<file path="src/rtl/traffic_pkg.sv">
// traffic_pkg: shared mode/phase encodings and light bit positions for the phase controller
package traffic_pkg;
  typedef enum logic [1:0] {M_AUTO = 2'd0, M_MANUAL = 2'd1, M_CONFIG = 2'd2, M_FLASH = 2'd3} mode_e;
  typedef enum logic [1:0] {GREEN = 2'd0, YELLOW = 2'd1, ALLRED = 2'd2} phase_e;
  localparam int RED = 2;
  localparam int YEL = 1;
  localparam int GRN = 0;
endpackage

</file>
<file path="src/rtl/traffic_phase_timer.sv">
// traffic_phase_timer: loadable down-counter paced by tick; done marks the final tick of a phase
module traffic_phase_timer #(
  parameter int TIME_W = 7,
  parameter int RST_VAL = 30
) (
  input  logic              clk,
  input  logic              reset,
  input  logic              tick,
  input  logic              load,
  input  logic [TIME_W-1:0] load_val,
  output logic [TIME_W-1:0] remaining,
  output logic              done
);
  assign done = tick && remaining == TIME_W'(1);
  always_ff @(posedge clk or posedge reset)
    if (reset) remaining <= TIME_W'(RST_VAL);
    else if (load) remaining <= load_val;
    else if (tick && remaining > TIME_W'(1)) remaining <= remaining - 1'b1;
endmodule

</file>
<file path="src/rtl/traffic_phase_ctrl.sv">
// traffic_phase_ctrl: multi-approach traffic-light sequencer with auto, manual, config and flash modes
module traffic_phase_ctrl
  import traffic_pkg::*;
#(
  parameter int NUM_DIR = 2,
  parameter int TIME_W = 7,
  parameter int GREEN_DEF = 30,
  parameter int YELLOW_DEF = 3,
  parameter int ALL_RED_T = 1,
  parameter int TIME_MIN = 1,
  parameter int TIME_MAX = 99
) (
  input  logic                           clk,
  input  logic                           reset,
  input  logic                           tick,
  input  logic                           btn_mode,
  input  logic                           btn_config,
  input  logic                           btn_next,
  input  logic                           btn_inc,
  input  logic                           btn_dec,
  input  logic                           btn_confirm,
  output logic [3*NUM_DIR-1:0]           lights,
  output logic [$clog2(NUM_DIR)-1:0]     active_dir,
  output logic [TIME_W-1:0]              remaining,
  output logic [1:0]                     mode,
  output logic [$clog2(NUM_DIR+1)-1:0]   cfg_sel,
  output logic [TIME_W-1:0]              cfg_value
);
  localparam int DW = $clog2(NUM_DIR);
  localparam int SW = $clog2(NUM_DIR + 1);
  localparam logic [TIME_W-1:0] T_MIN = TIME_W'(TIME_MIN);
  localparam logic [TIME_W-1:0] T_MAX = TIME_W'(TIME_MAX);
  localparam logic [TIME_W-1:0] T_AR = TIME_W'(ALL_RED_T);
  localparam logic [DW-1:0] LAST = DW'(NUM_DIR - 1);
  mode_e mode_q, mode_d;
  phase_e phase_q, phase_d;
  logic [DW-1:0] dir_q, dir_d, dir_nx;
  logic [SW-1:0] sel_d;
  logic [TIME_W-1:0] val_d, yellow_q, yellow_d, load_val;
  logic [TIME_W-1:0] green_q [NUM_DIR];
  logic [TIME_W-1:0] green_d [NUM_DIR];
  logic flash_q, flash_d, load, done, drop;
  logic p_cfg, p_mode, p_conf, p_next, p_inc, p_dec;
  // one-hot winner of the button priority chain
  assign p_cfg = btn_config;
  assign p_mode = btn_mode & ~btn_config;
  assign p_conf = btn_confirm & ~btn_config & ~btn_mode;
  assign p_next = btn_next & ~(btn_config | btn_mode | btn_confirm);
  assign p_inc = btn_inc & ~(btn_config | btn_mode | btn_confirm | btn_next);
  assign p_dec = btn_dec & ~(btn_config | btn_mode | btn_confirm | btn_next | btn_inc);
  assign drop = (p_cfg && (mode_q == M_AUTO || mode_q == M_CONFIG)) || (p_mode && mode_q != M_CONFIG) ||
                (p_next && mode_q == M_MANUAL && phase_q == GREEN);
  assign dir_nx = dir_q == LAST ? '0 : dir_q + 1'b1;
  assign mode = mode_q;
  assign active_dir = dir_q;
  function automatic logic [TIME_W-1:0] stored(input logic [SW-1:0] s);
    stored = yellow_q;
    for (int i = 0; i < NUM_DIR; i++) if (s == SW'(i)) stored = green_q[i];
  endfunction
  traffic_phase_timer #(.TIME_W(TIME_W), .RST_VAL(GREEN_DEF)) u_timer (
    .clk(clk), .reset(reset), .tick(tick & ~drop), .load(load), .load_val(load_val),
    .remaining(remaining), .done(done)
  );
  always_comb begin
    mode_d = mode_q;
    phase_d = phase_q;
    dir_d = dir_q;
    flash_d = flash_q;
    sel_d = cfg_sel;
    val_d = cfg_value;
    yellow_d = yellow_q;
    green_d = green_q;
    load = 1'b0;
    load_val = '0;
    if (p_cfg && mode_q == M_AUTO) begin
      mode_d = M_CONFIG;
      sel_d = '0;
      val_d = green_q[0];
      load = 1'b1;
    end else if (p_cfg && mode_q == M_CONFIG) begin
      mode_d = M_AUTO;
      phase_d = GREEN;
      dir_d = '0;
      load = 1'b1;
      load_val = green_q[0];
    end else if (p_mode && mode_q == M_AUTO) begin
      mode_d = M_MANUAL;
      load = phase_q == GREEN;
    end else if (p_mode && mode_q == M_MANUAL) begin
      mode_d = M_FLASH;
      flash_d = 1'b1;
      load = 1'b1;
    end else if (p_mode && mode_q == M_FLASH) begin
      mode_d = M_AUTO;
      load = 1'b1;
      if (ALL_RED_T == 0) begin
        phase_d = GREEN;
        dir_d = '0;
        load_val = green_q[0];
      end else begin
        phase_d = ALLRED;
        dir_d = LAST;
        load_val = T_AR;
      end
    end else if (mode_q == M_CONFIG) begin
      if (p_conf) begin
        for (int i = 0; i < NUM_DIR; i++) if (cfg_sel == SW'(i)) green_d[i] = cfg_value;
        if (cfg_sel == SW'(NUM_DIR)) yellow_d = cfg_value;
      end else if (p_next) begin
        sel_d = cfg_sel == SW'(NUM_DIR) ? '0 : cfg_sel + 1'b1;
        val_d = stored(sel_d);
      end else if (p_inc) val_d = cfg_value < T_MAX ? cfg_value + 1'b1 : T_MAX;
      else if (p_dec) val_d = cfg_value > T_MIN ? cfg_value - 1'b1 : T_MIN;
    end else if (p_next && mode_q == M_MANUAL && phase_q == GREEN) begin
      phase_d = YELLOW;
      load = 1'b1;
      load_val = yellow_q;
    end else if (mode_q == M_FLASH) flash_d = flash_q ^ tick;
    else if (done) begin
      load = 1'b1;
      if (phase_q == GREEN) begin
        phase_d = YELLOW;
        load_val = yellow_q;
      end else if (phase_q == YELLOW && ALL_RED_T != 0) begin
        phase_d = ALLRED;
        load_val = T_AR;
      end else begin
        phase_d = GREEN;
        dir_d = dir_nx;
        load_val = mode_q == M_MANUAL ? '0 : green_q[dir_nx];
      end
    end
  end
  always_ff @(posedge clk or posedge reset)
    if (reset) begin
      mode_q <= M_AUTO;
      phase_q <= GREEN;
      dir_q <= '0;
      flash_q <= 1'b0;
      cfg_sel <= '0;
      cfg_value <= '0;
      yellow_q <= TIME_W'(YELLOW_DEF);
      for (int i = 0; i < NUM_DIR; i++) green_q[i] <= TIME_W'(GREEN_DEF);
    end else begin
      mode_q <= mode_d;
      phase_q <= phase_d;
      dir_q <= dir_d;
      flash_q <= flash_d;
      cfg_sel <= sel_d;
      cfg_value <= val_d;
      yellow_q <= yellow_d;
      green_q <= green_d;
    end
  always_comb begin
    lights = '0;
    for (int i = 0; i < NUM_DIR; i++)
      if (mode_q == M_FLASH) lights[3*i+YEL] = flash_q;
      else if (mode_q == M_CONFIG || phase_q == ALLRED || dir_q != DW'(i)) lights[3*i+RED] = 1'b1;
      else if (phase_q == GREEN) lights[3*i+GRN] = 1'b1;
      else lights[3*i+YEL] = 1'b1;
  end
endmodule

</file>
<file path="config.mk">
export PLATFORM = ihp-sg13g2
export DESIGN_NAME = traffic_phase_ctrl
export DESIGN_NICKNAME = d
export VERILOG_FILES = /design/src/rtl/traffic_pkg.sv /design/src/rtl/traffic_phase_timer.sv /design/src/rtl/traffic_phase_ctrl.sv
export SDC_FILE = /design/constraint.sdc
export NUM_CORES = 1
export LEC_CHECK = 0
export ABC_CLOCK_PERIOD_IN_PS = 6100
export BUFFER_PORTS_ARGS = -buffer_cell sg13g2_buf_2
export CAP_MARGIN = 20
export CORE_ASPECT_RATIO = 0.8
export CORE_MARGIN = 25
export CORE_UTILIZATION = 65
export CTS_CLUSTER_DIAMETER = 120
export DETAILED_ROUTE_END_ITERATION = 12
export PLACE_DENSITY = 0.88
export RECOVER_POWER = 25
export SYNTH_ARGS = -nofsm -noshare
export SYNTH_HDL_FRONTEND = slang
export SYNTH_HIERARCHICAL = 1
export SYNTH_SLANG_ARGS = --single-unit
</file>
<file path="constraint.sdc">
create_clock -name clk -period 6.1 [get_ports clk]
set_input_delay 1.22 -clock clk [delete_from_list [all_inputs] [get_ports clk]]
set_output_delay 1.22 -clock clk [all_outputs]
set_load 0.03 [all_outputs]
</file>
==> metrics <==
status finished clean; fin crit period 3.08 ns; sequential power share 47.7%; Cells after Synth 403; Well Taps 0; H-tree depth 3; Nets 463; Total Wirelength 12200 um; ys flop type dfrbpq_1; Clock Skews 0.0124 ns; CP startpoint kind primary input; Least-Margin Pin Slew 0.558 ns; First DRT Iteration DRCs 301; Port Buffers 33; Final Wtd Congestion 0.520; hold buffer count at cts 0; Post-CTS Setup Bufs 0; Die W 155 um; vias in the first global route 3118; Pre-antenna DRT Iters 7; Combinational Power Share 42.0%; CP endpoint kind flip-flop; Req. time, crit path 6.22 ns; Area growth syn-to-layout 8.18%; DP HPWL 9750 um; Clock Path Buffers 2; Rows 21; Core Footprint 8270 um2; vias per std cell 6.91; CTS tree done; Critical Path Fanout Max 7; Syn Nets 412; initial antenna violation count 0; Die ar. 20700 um2; Clk pwr share 10.3%; Root Driver buf_4; layout cell share with drive strength beyond 1 10.5%; first-pass GRT wire length 19400 um; Ant. Diodes 0; grt ovf 0; commonest cells after routing, fill and taps aside dfrbpq_1 (43), inv_1 (36), nand2_1 (35), a21oi_1 (35), buf_1 (35); switching share of power 36.8%; main area contributors after synthesis dfrbpq_1 (37%), mux2_1 (8.9%), a21oi_1 (5.5%), o21ai_1 (5.4%), nand2_1 (4.4%); post-synth top area share 36.8%; syn avg cell area 14.2 um2; CTS clock-pin slew for the worst setup and hold paths 0.04 ns; Avg WL per Cell 26.7 um; gr usage total 8.08%; Cell variety after synth 34; largest net degree at the start of global routing 9; routed vias 3160; Synth area leader dfrbpq_1; CTS resizes 0; CP arrival 3.20 ns; post-layout util 74.9%; LEAKAGE 0.164 uW; ANT nets after route 0; pre-CTS WS 2.86 ns; fin cells 457; total CTS buffers 9; final hold violations 0; final worst-path cycle share 50.5%; clock sink total 43; Final Max Slew Viols 0; Seq/Total Area, Yosys 36.8%; Worst Hold Class reg2reg; total chip power 1190 uW; PwrDens 192 nW/um2; max-fanout violation count 0; max_slew headroom 77.7%; Crit Path Class in2reg; unrepaired setup endpoints after global routing false; Residual DRC 0; setup TNS 0 ns; chip height 134 um; Worst Slack Setup Final 3.02 ns; Syn Std Cell Area 5720 um2; synthesis warning total 4; placed insts 443; Max-Cap Viols 0; FF+latch count, synth 43; starting density of the core 69.2%; Final setup viols 0; f_max 324 MHz; VDD IR max 2.07 mV; IO Pins 34; commonest non-fill, non-tap cell in the layout dfrbpq_1; latest clock arrival within the worst-skew pair 0.24 ns; Cell Int Power 750 uW; Psw 437 uW
## routing by layer
metal	part of all wire (%)	track usage [%]	vias to the layer above	routed length (um)
Metal3	47	13.7	135	5710
Metal2	48	19.0	1458	5860
Metal4	5.0	0.200	2	604
Metal1	-	-	1565	-
Metal5	0.041	0	-	5
## final cells by class
class	instances	area [um2]
multi-input combinational	303	3220
sequential	43	2110
fill	361	2080
timing repair buffer	66	535
inverter	31	169
clock buffer	9	131
clock inverter	5	27.2
## per-stage QoR
step | cell area [um2] | hold slack (ns)
after floorplan | 5720 | 0.270
after global placement | 6040 | 0.292
after detailed placement | 6040 | 0.306
after CTS | 6200 | 0.318
after global routing | 6190 | 0.345
final | 6190 | 0.321
## flip-flops by register name (all words and copies together) (netlist names)
register and count:
mode 2, flash_q 1, green_q 14, u_timer/remaining 7, active_dir 1, phase_q 2, cfg_value 7, cfg_sel 2
yellow_q 7
## cells in the mapped netlist (12+ instances only)
cell and n:
dfrbpq_1 43, a21oi_1 35, nand2_1 35, o21ai_1 34
inv_1 31, mux2_1 28, nor2_1 22, buf_1 20
nand2b_1 20, a21o_1 15, a22oi_1 15, nand3_1 12
## path summary, 6_finish.rpt
check / startpoint / to / slack, ns / depth (start not counted)
max: btn_config / u_timer/remaining[2]$_DFFE_PP1P_ / 3.02 / 14
min: mode[0]$_DFFE_PP0P_ / mode[0]$_DFFE_PP0P_ / 0.32 / 2
max reg2reg: mode[0]$_DFFE_PP0P_ / u_timer/remaining[2]$_DFFE_PP1P_ / 3.78 / 14
min reg2reg: mode[0]$_DFFE_PP0P_ / mode[0]$_DFFE_PP0P_ / 0.32 / 2
max in group asynchronous: reset / green_q[10]$_DFFE_PP1P_ / 4.19 / 4
min in group asynchronous: reset / u_timer/remaining[0]$_DFFE_PP0P_ / 1.35 / 2
## power by group through the flow
stage                     sequential, uW  clock [uW]  combinational, uW
after detailed placement             569           0                492
after floorplan                      572           0                339
after global placement               567           0                479
after global routing                 576         138                542
after CTS                            565         124                495
final                                566         122                498
## cell families (layout without fill, tap and decap cells)
| group | Yosys count | count (layout) | synth area share, % |
|---|---|---|---|
| AND/OR/NAND/NOR | 161 | 161 | 26.4 |
| AO/OA/AOI/OAI | 109 | 109 | 19.6 |
| buffers and inverters | 57 | 111 | 6.88 |
| flip-flops | 43 | 43 | 36.8 |
| multiplexers | 29 | 29 | 9.22 |
| XOR/XNOR | 4 | 4 | 1.01 |
## critical path, cell delays in order
cell	delay, ns
buf_2	0.09
buf_1	0.16
nor2_2	0.07
nand3_1	0.08
or2_1	0.11
nor2b_1	0.21
and3_1	0.22
nand2_1	0.12
nor4_1	0.45
o21ai_1	0.13
a21o_1	0.13
a21oi_1	0.08
nand2b_1	0.09
o21ai_1	0.05
No activity file was read; power rests on OpenSTA's default activity.
